**src/rtl/sort_job_scheduler.sv**
```systemverilog
// Round-robin front end that time-shares one sorter between M requesters and
// returns each sorted vector on a valid/ready response channel tagged with its requester ID.
module sort_job_scheduler #(
   parameter int unsigned M       = 4,
   parameter int unsigned N       = 6,
   parameter int unsigned WIDTH   = 8,
   parameter int unsigned TIMEOUT = 32
) (
   input  logic                                clk,
   input  logic                                rst,
   input  logic [M-1:0]                        req_valid,
   input  logic [M-1:0][N-1:0][WIDTH-1:0]      req_data,
   output logic [M-1:0]                        req_ready,
   output logic                                srt_start,
   output logic [N-1:0][WIDTH-1:0]             srt_data_in,
   input  logic                                srt_done,
   input  logic [N-1:0][WIDTH-1:0]             srt_data_sorted,
   output logic                                rsp_valid,
   input  logic                                rsp_ready,
   output logic [$clog2(M)-1:0]                rsp_id,
   output logic [N-1:0][WIDTH-1:0]             rsp_data,
   output logic                                rsp_err,
   output logic                                busy,
   output logic [15:0]                         jobs_done
);

   localparam int unsigned ID_W  = $clog2(M);
   localparam int unsigned SUM_W = ID_W + 1;
   localparam int unsigned WD_W  = 8;

   typedef enum logic [1:0] {IDLE, START, WAIT, RESP} state_t;

   state_t                   state;
   state_t                   state_nxt;
   logic [ID_W-1:0]          rr_ptr;
   logic [ID_W-1:0]          grant_idx;
   logic                     grant_any;
   logic [N-1:0][WIDTH-1:0]  hold;
   logic [WD_W-1:0]          wd;
   logic                     wd_expired;

   assign wd_expired  = (wd == WD_W'(TIMEOUT - 1));
   assign srt_data_in = hold;

   // Rotating priority search starting at rr_ptr, wrapping at M.
   always_comb begin
      logic [SUM_W-1:0] sum;
      logic [ID_W-1:0]  sel;
      grant_any = 1'b0;
      grant_idx = '0;
      sum       = '0;
      sel       = '0;
      for (int i = 0; i < int'(M); i++) begin
         sum = {1'b0, rr_ptr} + SUM_W'(i);
         if (sum >= SUM_W'(M)) begin
            sum = sum - SUM_W'(M);
         end
         sel = ID_W'(sum);
         if (!grant_any && req_valid[sel]) begin
            grant_any = 1'b1;
            grant_idx = sel;
         end
      end
   end

   // State register.
   always_ff @(posedge clk or posedge rst) begin
      if (rst) begin
         state <= IDLE;
      end else begin
         state <= state_nxt;
      end
   end

   // Next-state logic.
   always_comb begin
      state_nxt = state;
      case (state)
         IDLE:    if (grant_any) state_nxt = START;
         START:   state_nxt = WAIT;
         WAIT:    if (srt_done || wd_expired) state_nxt = RESP;
         RESP:    if (rsp_ready) state_nxt = IDLE;
         default: state_nxt = IDLE;
      endcase
   end

   // Combinational outputs: grant is offered only while idle.
   always_comb begin
      req_ready = '0;
      busy      = (state != IDLE);
      if (state == IDLE && grant_any) begin
         req_ready[grant_idx] = 1'b1;
      end
   end

   // Job datapath, watchdog and response registers.
   always_ff @(posedge clk or posedge rst) begin
      if (rst) begin
         rr_ptr    <= '0;
         hold      <= '0;
         rsp_data  <= '0;
         rsp_id    <= '0;
         srt_start <= 1'b0;
         rsp_valid <= 1'b0;
         rsp_err   <= 1'b0;
         jobs_done <= '0;
         wd        <= '0;
      end else begin
         srt_start <= (state_nxt == START);
         case (state)
            IDLE: begin
               if (grant_any) begin
                  hold   <= req_data[grant_idx];
                  rsp_id <= grant_idx;
               end
            end
            START: begin
               wd <= '0;
            end
            WAIT: begin
               wd <= wd + WD_W'(1);
               // A done arriving on the watchdog's last cycle still counts as success.
               if (srt_done) begin
                  rsp_data  <= srt_data_sorted;
                  rsp_err   <= 1'b0;
                  rsp_valid <= 1'b1;
               end else if (wd_expired) begin
                  rsp_data  <= hold;
                  rsp_err   <= 1'b1;
                  rsp_valid <= 1'b1;
               end
            end
            RESP: begin
               if (rsp_ready) begin
                  rsp_valid <= 1'b0;
                  jobs_done <= jobs_done + 16'd1;
                  rr_ptr    <= (rsp_id == ID_W'(M - 1)) ? '0 : rsp_id + ID_W'(1);
               end
            end
            default: ;
         endcase
      end
   end

endmodule
```
**config.mk**
```make
export PLATFORM = asap7
export DESIGN_NAME = sort_job_scheduler
export DESIGN_NICKNAME = d
export VERILOG_FILES = /design/src/rtl/sort_job_scheduler.sv
export SDC_FILE = /design/constraint.sdc
export NUM_CORES = 1
export LEC_CHECK = 0
export BUFFER_PORTS_ARGS = -buffer_cell BUFx2_ASAP7_75t_R
export CAP_MARGIN = 20
export CORE_UTILIZATION = 55
export CORNER = WC
export CTS_CLUSTER_DIAMETER = 20
export CTS_CLUSTER_SIZE = 16
export DETAILED_ROUTE_END_ITERATION = 8
export HOLD_SLACK_MARGIN = 2.0
export PLACE_DENSITY = 0.88
export SLEW_MARGIN = 20
export SYNTH_ARGS = -nofsm -noshare
export SYNTH_HDL_FRONTEND = slang
export SYNTH_SLANG_ARGS = --single-unit
export TNS_END_PERCENT = 10
```
**constraint.sdc**
```tcl
# times in ps, capacitances in fF
create_clock -name clk -period 1280 [get_ports clk]
set_input_delay 64 -clock clk [delete_from_list [all_inputs] [get_ports clk]]
set_output_delay 64 -clock clk [all_outputs]
set_load 5 [all_outputs]
```
==> After elaboration in Yosys (flattened, before gate mapping) <==
Cells that the tools add are included.
{ "totals": {"ff_bits": 129, "latch_bits": 0, "ramBits": 0, "romBits": 0, "input_bits": 248, "wordCells": 104, "mem_count": 0} }
{ "op_classes": {"addsub": 10, "mul": 0, "div_mod_pow": 0, "order_cmp": 10, "n_eq_ne": 8, "shifts": 0, "mux": 38, "bitwise": 0, "reduce_logical": 18} }
{ "op_table": {"columns": ["cell", "count"], "rows": [
  ["2-to-1 mux 48 bit", 3],
  ["binary-select mux 48 bit (select 2 bit)", 1],
  ["2-to-1 mux 2 bit", 12],
  ["adder 16 x 1 -> 16 bit, second input constant", 1],
  ["case mux 8 bit (2 select lines)", 1],
  ["< comparator 2 x 3 -> 1 bit, second input constant", 5],
  ["2-to-1 mux 1 bit", 13],
  [">= comparator 3 bit, second input constant", 3],
  ["adder 8 x 1 -> 8 bit, second input constant", 1],
  ["binary-select mux 1 bit (select 2 bit)", 4],
  ["equality test 8 x 5 -> 1 bit, second input constant", 1],
  ["case mux 2 bit (4 select lines)", 1],
  ["nonzero test 2 bit", 4],
  ["subtractor 2 x 1 -> 2 bit, second input constant", 4],
  ["adder 2 x 2 -> 3 bit, second input constant", 2],
  ["equality test 2 bit, second input constant", 3],
  ["AND reduction 2 bit", 3],
  ["logical AND 1 bit", 5],
  ["equality test 2 x 1 -> 1 bit, second input constant", 2],
  ["2-to-1 mux 4 bit", 1],
  ["adder 2 x 1 -> 3 bit, second input constant", 1],
  [">= comparator 2 x 3 -> 1 bit, second input constant", 1],
  ["zero test 1 bit", 3],
  ["!= test 3 bit, second input constant", 1],
  ["8 further kinds", 8]
]} }

==> Logic depth before layout (Yosys ltp) <==
Gate-level depths: netlist (run 1).
{ "depth": {"depth_word": 19, "mapped_depth": 8, "ltp_nobuf": 6} }

==> Least setup slack after synthesis (run 1) <==
No wires, ideal clock.
{ "synth_path": {"path_kind": "register to register", "start": "register wd[0]", "end": "register rsp_data[15] (netlist name)", "t_arrival_ps": 436.9, "setup_slack_ps": 805.3, "stages_incl_launch_ff": 7, "path_buffers": 2, "period_less_slack_ps": 474.7, "cell_sequence": "DFFASRHQNx1 OR3x1 OR5x1 AO21x1 BUFx2 BUFx2 AOI21x1"} }
{ "synth_via": {"elab_chain_cells": 3} }
{ "synth_lines": {"columns": ["item", "line_no", "source"], "rows": [
  ["from (decl)", "39", "logic [WD_W-1:0] wd;"],
  ["from (signal assigned)", "121", "wd <= wd + WD_W'(1);"],
  ["equality test 8 x 5 -> 1 bit", "42", "assign wd_expired = (wd == WD_W'(TIMEOUT - 1));"],
  ["nonzero test 2 bit (no line)", null, null],
  ["AND reduction 2 bit (no line)", null, null],
  ["to (signal assigned)", "124", "rsp_data <= srt_data_sorted;"],
  ["to (signal assigned)", "128", "rsp_data <= hold;"],
  ["to (decl)", "21", "output logic [N-1:0][WIDTH-1:0] rsp_data,"]
]} }
No other way between the ends.
A chain may end at the register's enable or synchronous reset.

==> Final worst setup path (run 1) <==
{ "layout_path": {"start": "register rr_ptr[1]", "end": "output req_ready[2]"} }
{ "layout_via": {"elab_chain_cells": 19, "elab_cells_between_ends": 44} }
{ "layout_lines": {"columns": ["item", "line_no", "source"], "rows": [
  ["from (decl)", "35", "logic [ID_W-1:0] rr_ptr;"],
  ["from (signal assigned)", "137", "rr_ptr <= (rsp_id == ID_W'(M - 1)) ? '0 : rsp_id + ID_W'(1);"],
  ["branches (longest 18 deep; another with adder 2 x 1 -> 3 bit)", null, null],
  ["2-to-1 mux 4 bit (*)", "91", "if (state == IDLE && grant_any) begin"],
  ["to (decl)", "13", "output logic [M-1:0] req_ready,"]
]} }
Mark *: on every way between the ends. The select of a mux whose other input is x is not followed.

==> results.tsv, run 1 <==
metric	value	unit
Main synth FF type	DFFASRHQNx1	
maxcap violations	0	
Syn-to-layout area delta	36.34	%
Post-synth top cells	181 x OA211x2, 140 x INVx1, 129 x DFFASRHQNx1, 82 x BUFx2, 79 x AO21x1	
CP Data Arrival Time	646	ps
Yosys warning count	1	
RD Place Congestion	0.5892	
first-pass GRT wire length	5540	um
worst path bufs/invs	4	
worst r2r src	rr_ptr[1]$_DFFE_PP0P_	
Clock Latency Late Sink	123	ps
residual DRC count	0	
Tmin final	710.3	ps
Post-Syn Area per Cell	0.1350	um^2
sequential area share after synthesis	40.33	%
initial core utilization	56.20	%
Slew HR	29.58	%
most frequent cell after synthesis	OA211x2	
vias in the first global route	10774	
Worst-Margin Slew	225.3	ps
CTS Buf Count	17	
Sw Ratio	43.39	%
Antenna Nets Post-Route	0	
Max Root-Sink Buffers	2	
Vias per Instance	7.563	
crit path cell chain	INVx1, AOI221x1, BUFx2, OA21x2, OR3x1, INVx1, BUFx2	
Die ar.	283.8	um^2
final wirelength	3767	um
Synth area leader	DFFASRHQNx1	
top area cells in the synthesized netlist	DFFASRHQNx1 40%, OA211x2 17%, AO221x1 5.9%	
die width	16.85	um
grt ovf	0	
Sink Count	129	
Seq pwr share	29.1	%
ratio of final minimum period to clock period	55.49	%
Fin. Hold Viols	0	
Core Footprint	215.7	um^2
clock-pin slew on the worst setup and hold paths	23	ps
Combinational Power Share	56.9	%
CP startpoint kind	flop	
H-tree depth	4	
status	complete, no violations	
Vias	11753	
Leakage	1698	nW
worst reg-to-reg path cell count	8	
fraction of layout instances using a drive strength above 1	53.60	%
Rows	54	
Port Buffers	369	
antenna fix cells	0	
fmax	1408	MHz
GRT Util Overall	15.33	%
Worst Setup EP	req_ready[2]	
endpoints failing setup	0	
Setup TNS	0	ps
Worst Setup End Kind	output pin	
Worst Path Required	1216	ps
Largest stage delay, worst path	129	ps
Critical Path Source	rr_ptr[1]$_DFFE_PP0P_	
Die Ht	16.85	um
nets	1682	
# IOs	370	
post-layout util	76.63	%
initial DRC count	417	
hold crit path type	primary input to flop	
delay-heaviest family, CP	buffers and inverters	
Crit Reg-Reg Endpoint	srt_data_in[26]$_DFFE_PP0P_	
routed wire length per instance	2.424	um
slowest stage cell, crit path	DFFASRHQNx1	
worst reg2reg setup slack	620	ps
clock root cell	BUFx4	
max-slew violations	0	
PD cells	3872	nW/um^2
Async SR Flop Fraction	100.0	%
TritonCTS clock tree	built	
synth unique cells	29	
P_sw	0.0002778	W
WS Path Type	flop to output pin	
HPWL Detailed	2782	um
register bit total from synthesis	129	
Synth top area share	40.33	%
Int Power	0.0003607	W
mapped cell area	121.2	um^2
Crit Path Max Fanout	32	
CP Depth	7	
pin count of the biggest net entering global routing	87	
router iterations before antenna repair	4	
Setup Skew	7.750	ps
RSZ-0062 raised after global routing	no	
clock power share	14.1	%
Mapped Cells	898	
Peak VDD IR	1368	uV
[state kept, by name, indices dropped and copies added, names as in the netlist]
| register | flops |
|---|---|
| rsp_data | 48 |
| rsp_valid | 1 |
| wd | 8 |
| state | 2 |
| srt_data_in | 48 |
| rsp_id | 2 |
| srt_start | 1 |
| jobs_done | 16 |
| rr_ptr | 2 |
| rsp_err | 1 |
[final cells by class]
| class | instances | area (um^2) |
|---|---|---|
| multi-input combinational | 538 | 59.28 |
| tie | 129 | 5.642 |
| inverter | 141 | 6.255 |
| tap | 108 | 3.149 |
| timing repair buffer | 478 | 37.40 |
| clock buffer | 19 | 3.645 |
| fill | 1049 | 50.42 |
| clock inverter | 12 | 1.035 |
| sequential | 129 | 48.90 |
[cells in the final DEF (no fill, tap or decap), types with 2 or more instances in the layout]
master / n
OA21x2: 35
AND2x2: 21
AOI21x1: 48
OR4x1: 6
OAI21x1: 5
AO32x1: 3
AO21x1: 78
INVx5: 2
OR2x2: 7
BUFx3: 2
OR5x1: 3
TIEHIx1: 129
BUFx12f: 2
BUFx4: 2
AND3x1: 6
BUFx4f: 2
INVx1: 139
AO221x1: 48
NOR2x1: 7
BUFx16f: 2
BUFx10: 27
DFFASRHQNx1: 129
NAND2x1: 56
AOI221x1: 2
OR3x1: 11
OA211x2: 181
INVx4: 6
BUFx6f: 3
BUFx2: 457
XNOR2x2: 15
INVx3: 5
[tightest hold or removal path: cells and delay by family]
family,cells,cell delay (ps)
compound gates,2,64
buf+inv,1,24
[what timing repair did]
action | in CTS | in global routing
endpoints found under the hold margin | 88 | 33
hold buffers | 47 | 33
setup buffers | 0 | 0
resized for setup | 0 | 0
[kinds of logic after synthesis]
logic type,after synthesis,synth area share [%]
flip-flops,129,40.33
buffers and inverters,230,10.77
other,1,0.03608
AO/OA/AOI/OAI,403,37.78
XOR/XNOR,16,2.116
AND/OR/NAND/NOR,119,8.959
[layer usage]
metal / vias up / wire length, um / global-route usage, %
M7: - / 0 / 0
M6: 0 / 0 / 0
M5: 0 / 220 / 5.466
M4: 242 / 637 / 6.566
M3: 1236 / 1778 / 30.11
M2: 6127 / 1130 / 33.40
M1: 4148 / - / -
[metrics by stage]
step	instance area [um^2]	hold slack (ps)	instances	power, W	worst slack [ps]
final	165.3	6.765	1554	0.0006401	569.8
after global routing	165.3	2.063	1554	0.0006578	544.8
after CTS	160.7	3.083	1511	0.0006274	578.6
after detailed placement	152.6	83.74	1433	0.0005365	603.1
after global placement	151.1	82.83	1425	0.0005261	582.9
after floorplan	126.8	80.67	1026	0.0004564	603.1
[worst min path at each step]
stage,from,endpoint,slack (ps),cells past startpoint
global placement,rsp_data[38]$_DFFE_PP0P_,rsp_data[38]$_DFFE_PP0P_,83,1
CTS,req_data[66],srt_data_in[18]$_DFFE_PP0P_,3,3
finish,req_data[186],srt_data_in[42]$_DFFE_PP0P_,7,3
floorplan,rsp_data[46]$_DFFE_PP0P_,rsp_data[46]$_DFFE_PP0P_,81,1
detailed placement,rsp_data[20]$_DFFE_PP0P_,rsp_data[20]$_DFFE_PP0P_,84,1
global route,req_data[186],srt_data_in[42]$_DFFE_PP0P_,2,3
[power groups by stage]
stage	combinational (W)	clock [W]	sequential, W
5_1_grt	0.000376	0.0000935	0.000188
3_3_place_gp	0.000340	0	0.000186
2_1_floorplan	0.000278	0	0.000178
6_report	0.000364	0.0000900	0.000186
4_1_cts	0.000352	0.0000901	0.000185
3_5_place_dp	0.000349	0	0.000187
Power figures use the tool's default switching activity.
==> run 2: changes to the inputs <==
--- a/config.mk
+++ b/config.mk
@@ -7,13 +7,13 @@
 export LEC_CHECK = 0
 export BUFFER_PORTS_ARGS = -buffer_cell BUFx2_ASAP7_75t_R
 export CAP_MARGIN = 20
-export CORE_UTILIZATION = 55
+export CORE_UTILIZATION = 51
 export CORNER = WC
 export CTS_CLUSTER_DIAMETER = 20
 export CTS_CLUSTER_SIZE = 16
 export DETAILED_ROUTE_END_ITERATION = 8
 export HOLD_SLACK_MARGIN = 2.0
-export PLACE_DENSITY = 0.88
+export PLACE_DENSITY = 0.83
 export SLEW_MARGIN = 20
 export SYNTH_ARGS = -nofsm -noshare
 export SYNTH_HDL_FRONTEND = slang
==> constraint.sdc (replaced) <==
# times in ps, capacitances in fF
create_clock -name clk -period 670 [get_ports clk]
set_input_delay 33.5 -clock clk [delete_from_list [all_inputs] [get_ports clk]]
set_output_delay 33.5 -clock clk [all_outputs]
set_load 5 [all_outputs]
==> results.tsv, run 2 (same netlist as run 1, synthesis figures left out) <==
metric	value	unit	change
status	complete, no violations		unchanged
Crit Path Max Fanout	22		was 32
# IOs	370		unchanged
total power	0.001241	W	was 0.0006401 W
Vias per Instance	7.403		was 7.563
H-tree depth	4		unchanged
Hold EP	state[0]$_DFF_PP0_		was srt_data_in[42]$_DFFE_PP0P_
CP startpoint kind	flop		unchanged
CP Data Arrival Time	592	ps	was 646 ps
nets	1790		was 1,682
Clock Latency Late Sink	127	ps	was 123 ps
# fillers	1119		was 1,049
max-slew violations	0		unchanged
Tmin final	625.9	ps	
Worst-Margin Slew	243.8	ps	was 225.3 ps
Worst Hold Launch	rsp_ready		was req_data[186]
delay-heaviest family, CP	buffers and inverters		unchanged
most frequent cells in the layout	569 x BUFx2, 181 x OA211x2, 139 x INVx1		was 457 x BUFx2, 181 x OA211x2, 139 x INVx1
Port Buffers	369		unchanged
Largest stage delay, worst path	124	ps	was 129 ps
initial DRC count	359		was 417
initial core utilization	52.11	%	was 56.20%
TritonCTS clock tree	built		unchanged
Die Ht	17.42	um	was 16.85 um
Sink Count	129		unchanged
Rows	56		was 54
Worst Setup End Kind	output pin		unchanged
Setup TNS	0	ps	unchanged
Slew HR	23.82	%	was 29.58%
routed wire length per instance	2.377	um	was 2.424 um
residual DRC count	0		unchanged
Core Footprint	232.7	um^2	was 215.7 um^2
fraction of layout instances using a drive strength above 1	56.85	%	was 53.60%
PD cells	7202	nW/um^2	was 3872 nW/um^2
maxcap violations	0		unchanged
hold crit path type	primary input to flop		unchanged
endpoints failing setup	0		unchanged
commonest non-fill, non-tap cell in the layout	BUFx2		unchanged
Leakage	1763	nW	was 1698 nW
Crit Reg-Reg Endpoint	srt_data_in[12]$_DFFE_PP0P_		was srt_data_in[26]$_DFFE_PP0P_
slowest stage cell, crit path	DFFASRHQNx1		unchanged
Die ar.	303.4	um^2	was 283.8 um^2
worst reg2reg setup slack	89	ps	was 620 ps
worst reg-to-reg path cell count	7		was 8
final wirelength	3962	um	was 3767 um
worst r2r src	rr_ptr[1]$_DFFE_PP0P_		unchanged
worst path bufs/invs	3		was 4
fmax	1598	MHz	
Peak VDD IR	3584	uV	was 1368 uV
CTS Buf Count	17		unchanged
clock root cell	BUFx4		unchanged
Vias	12341		was 11.75k
antenna fix cells	0		unchanged
Syn-to-layout area delta	42.12	%	was 36.34%
RSZ-0062 raised after global routing	no		unchanged
Max Root-Sink Buffers	2		unchanged
hold path cells	5		was 3
clock-pin slew on the worst setup and hold paths	23	ps	about the same
die width	17.42	um	was 16.85 um
first-pass GRT wire length	5856	um	was 5540 um
Setup Skew	9.254	ps	was 7.750 ps
WS Path Type	flop to output pin		unchanged
Worst Path Required	637	ps	was 1216 ps
HPWL Detailed	2718	um	was 2782 um
crit path cell chain	INVx1, AOI221x1, OA21x2, BUFx3, NOR3x1, BUFx2		was INVx1, AOI221x1, BUFx2, OA21x2, OR3x1, INVx1, BUFx2
Fin. Hold Viols	0		unchanged
GRT Util Overall	15.13	%	was 15.33%
ratio of final minimum period to clock period	93.41	%	
grt ovf	0		unchanged
Antenna Nets Post-Route	0		unchanged
router iterations before antenna repair	4		unchanged
RD Place Congestion	0.5791		was 0.5892
vias in the first global route	11159		was 10.77k
pin count of the biggest net entering global routing	71		was 87
[run 2: final cells by class]
cell class | instances | area [um^2] | share of cell area (%)
clock buffers | 19 | 3.645 | 2.115
clock inverters | 13 | 1.473 | 0.8546
inverters | 141 | 6.255 | 3.630
multi-input cells | 539 | 59.38 | 34.46
flip-flops and latches | 129 | 48.90 | 28.38
well taps | 112 | 3.266 | 1.895
tie cells | 129 | 5.642 | 3.274
repair buffers | 585 | 43.75 | 25.39
[run 2: worst max path at each step]
stage | to | slack [ps] | start | cells past startpoint
floorplan | jobs_done[0]$_DFFE_PP0P_ | 24 | rst | 1
global placement | rsp_data[31]$_DFFE_PP0P_ | 134 | state[1]$_DFF_PP0_ | 6
detailed placement | rsp_data[35]$_DFFE_PP0P_ | 131 | state[1]$_DFF_PP0_ | 6
CTS | req_ready[0] | 34 | rr_ptr[1]$_DFFE_PP0P_ | 6
global route | req_ready[0] | 12 | rr_ptr[1]$_DFFE_PP0P_ | 6
finish | req_ready[0] | 44 | rr_ptr[1]$_DFFE_PP0P_ | 6
[run 2: power by group]
group	switching (W)	internal, W
clock	0.0000811	0.0000973
sequential	0.0000664	0.000289
combinational	0.000399	0.000306
[run 2: tightest hold or removal path: cells and delay by family]
family / cells / cell delay (ps)
buf+inv: 4 / 83
compound gates: 1 / 35
[run 2: metrics by stage]
step / hold slack [ps] / setup WS, ps / cell area (um^2) / std cells / utilization, %
2_1_floorplan: 58.76 / 23.65 / 126.8 / 1026 / -
6_report: 6.201 / 44.12 / 172.3 / 1667 / 74.05
4_1_cts: 2.033 / 33.95 / 170.8 / 1656 / 73.40
3_3_place_gp: 83.76 / 133.9 / 151.8 / 1434 / 65.24
5_1_grt: 2.907 / 11.75 / 172.3 / 1667 / 74.05
3_5_place_dp: 84.51 / 131.4 / 151.8 / 1434 / 65.24
[run 2: per-layer routing]
| layer | share of wire (%) | up-vias | track usage (%) | wire, um |
|---|---|---|---|---|
| M4 | 18 | 246 | 6.139 | 701 |
| M3 | 46 | 1305 | 29.41 | 1829 |
| M5 | 6.0 | 0 | 5.509 | 237 |
| M7 | 0 | - | 0 | 0 |
| M6 | 0 | 0 | 0 | 0 |
| M2 | 30 | 6423 | 33.52 | 1193 |
| M1 | - | 4367 | - | - |
[run 2: repair_timing]
action,4_1_cts,5_1_grt
hold buffers,190,6
gates resized for setup,0,0
setup endpoints to repair,0,1
endpoints found under the hold margin,156,15
setup buffers,0,0
==> run 3: changes to the inputs <==
--- a/config.mk
+++ b/config.mk
@@ -14,6 +14,7 @@
 export DETAILED_ROUTE_END_ITERATION = 8
 export HOLD_SLACK_MARGIN = 2.0
 export PLACE_DENSITY = 0.83
+export RECOVER_POWER = 100
 export SLEW_MARGIN = 20
 export SYNTH_ARGS = -nofsm -noshare
 export SYNTH_HDL_FRONTEND = slang
==> results.tsv, run 3 (same netlist as run 1, synthesis figures left out) <==
metric	value	unit	change
status	finished with violations		was complete, no violations
Largest stage delay, worst path	153	ps	was 124 ps
Final Cell Area	171.6	um^2	was 172.3 um^2
Rows	56		unchanged
endpoints failing setup	0		unchanged
Setup Skew	9.353	ps	was 9.254 ps
router iterations before antenna repair	4		unchanged
PD cells	7228	nW/um^2	was 7202 nW/um^2
Seq pwr share	28.7	%	about the same
max-slew violations	71		was 0
nets	1790		unchanged
routed wire length per instance	2.373	um	was 2.377 um
Worst-Margin Slew	479.1	ps	was 243.8 ps
hold crit path type	primary input to flop		unchanged
wire length on M2	1199	um	was 1193 um
Int Power	0.0006927	W	was 0.0006929 W
Peak VDD IR	3582	uV	was 3584 uV
commonest non-fill, non-tap cell in the layout	BUFx2		unchanged
Setup TNS	0	ps	unchanged
clock power share	14.4	%	about the same
Sw Ratio	44.01	%	was 44.02%
initial core utilization	52.11	%	unchanged
vias in the first global route	11159		unchanged
Die ar.	303.4	um^2	unchanged
RD Place Congestion	0.5791		unchanged
antenna fix cells	0		unchanged
violated checks	slew limit		
Combinational Power Share	56.9	%	about the same
crit path cell chain	NAND3x2, BUFx2, NOR3x1, BUFx2		was INVx1, AOI221x1, OA21x2, BUFx3, NOR3x1, BUFx2
clock root cell	BUFx4		unchanged
wire length on M4	693	um	was 701 um
placed inst area	151.8	um^2	unchanged
Core Footprint	232.7	um^2	unchanged
P_sw	0.0005458	W	was 0.0005463 W
Slew HR	-49.73	%	was 23.82%
ratio of final minimum period to clock period	94.70	%	was 93.41%
Syn-to-layout area delta	41.52	%	was 42.12%
residual DRC count	0		unchanged
Clock Latency Late Sink	127	ps	about the same
slowest stage cell, crit path	DFFASRHQNx1		unchanged
final wirelength	3955	um	was 3962 um
RSZ-0062 raised after global routing	no		unchanged
Crit Path Max Fanout	53		was 22
CTS Buf Count	17		unchanged
TritonCTS clock tree	built		unchanged
worst path bufs/invs	2		was 3
grt ovf	0		unchanged
CP startpoint kind	flop		unchanged
M3 wire length	1817	um	was 1829 um
GRT Util Overall	15.13	%	unchanged
HPWL Detailed	2718	um	unchanged
fraction of layout instances using a drive strength above 1	56.66	%	was 56.85%
pin count of the biggest net entering global routing	71		unchanged
Port Buffers	369		unchanged
delay-heaviest family, CP	buffers and inverters		unchanged
Vias	12327		was 12.34k
Worst Path Required	637	ps	about the same
Leakage	1743	nW	was 1763 nW
CP Data Arrival Time	601	ps	was 592 ps
clock-pin slew on the worst setup and hold paths	23	ps	about the same
cell mode on critical path	BUFx2		
Sink Count	129		unchanged
initial DRC count	325		was 359
Antenna Nets Post-Route	0		unchanged
die width	17.42	um	unchanged
Die Ht	17.42	um	unchanged
Tmin final	634.5	ps	was 625.9 ps
# IOs	370		unchanged
most frequent cells in the layout	576 x BUFx2, 181 x OA211x2, 141 x INVx1		was 569 x BUFx2, 181 x OA211x2, 139 x INVx1
H-tree depth	4		unchanged
Worst Setup End Kind	output pin		unchanged
fmax	1576	MHz	was 1598 MHz
Fin. Hold Viols	0		unchanged
Vias per Instance	7.395		was 7.403
# resized after CTS	0		unchanged
Max Root-Sink Buffers	2		unchanged
maxcap violations	0		unchanged
first-pass GRT wire length	5856	um	unchanged
WS Path Type	flop to output pin		unchanged
[run 3: changes by cell type in the layout (fill, tap and decap cells not counted)]
cell / before / now
BUFx2: 569 / 576
INVx4: 5 / 3
INVx1: 139 / 141
BUFx16f: 2 / 0
AO21x2: 1 / 0
AO21x1: 78 / 79
BUFx3: 8 / 4
BUFx6f: 4 / 3
[run 3: path summary, 6_finish.rpt]
path,start,end,slack (ps),cells past startpoint
max in group asynchronous,rst,srt_data_in[22]$_DFFE_PP0P_,219,8
hold reg to reg,rsp_data[4]$_DFFE_PP0P_,rsp_data[4]$_DFFE_PP0P_,83,1
setup / recovery,state[0]$_DFF_PP0_,req_ready[0],36,4
setup reg to reg,rr_ptr[1]$_DFFE_PP0P_,srt_data_in[12]$_DFFE_PP0P_,64,7
hold / removal,rsp_ready,state[0]$_DFF_PP0_,6,5
min in group asynchronous,rst,jobs_done[11]$_DFFE_PP0P_,23,6
[run 3: cell type report]
type	count	area [um^2]
fillers	1128	61.10
multi-input cells	539	59.37
flip-flops and latches	129	48.90
repair buffers	585	43.13
inverters	141	6.167
tie cells	129	5.642
clock buffers	19	3.645
well taps	112	3.266
clock inverters	13	1.473
[run 3: repair_timing]
item,4_1_cts,5_1_grt
hold buffers,190,6
endpoints found under the setup margin,0,1
hold endpoints to repair,156,15
setup buffers,0,0
[run 3: metrics by stage]
step | setup WS, ps | total power (W) | utilization [%] | cells | hold WS [ps]
2_1_floorplan | 23.65 | 0.0008709 | - | 1026 | 58.76
3_3_place_gp | 133.9 | 0.001014 | 65.24 | 1434 | 83.76
3_5_place_dp | 131.4 | 0.001021 | 65.24 | 1434 | 84.51
4_1_cts | 33.95 | 0.001226 | 73.40 | 1656 | 2.033
5_1_grt | 8.418 | 0.001275 | 73.74 | 1667 | 2.907
6_report | 35.54 | 0.001240 | 73.74 | 1667 | 5.613
[run 3: worst reg2reg max path, stage delays in order, from the launching register on]
cell and delay [ps]:
DFFASRHQNx1 124, OAI21x1 30, AO221x2 116, BUFx2 116, OA211x2 92, AO21x1 39
AO221x1 48, BUFx2 30
[run 3: metal layers]
layer | share of wire [%] | GRT usage (%)
M5 | 6.2 | 5.509
M4 | 18 | 6.139
M6 | 0 | 0
M7 | 0 | 0
M3 | 46 | 29.41
M2 | 30 | 33.52
[run 3: power by group through the flow]
| stage | registers [W] | clock network (W) | logic [W] |
|---|---|---|---|
| 4_1_cts | 0.000354 | 0.000179 | 0.000693 |
| 5_1_grt | 0.000360 | 0.000185 | 0.000730 |
| 6_report | 0.000356 | 0.000179 | 0.000705 |
| 2_1_floorplan | 0.000340 | 0 | 0.000531 |
| 3_3_place_gp | 0.000355 | 0 | 0.000659 |
| 3_5_place_dp | 0.000358 | 0 | 0.000663 |
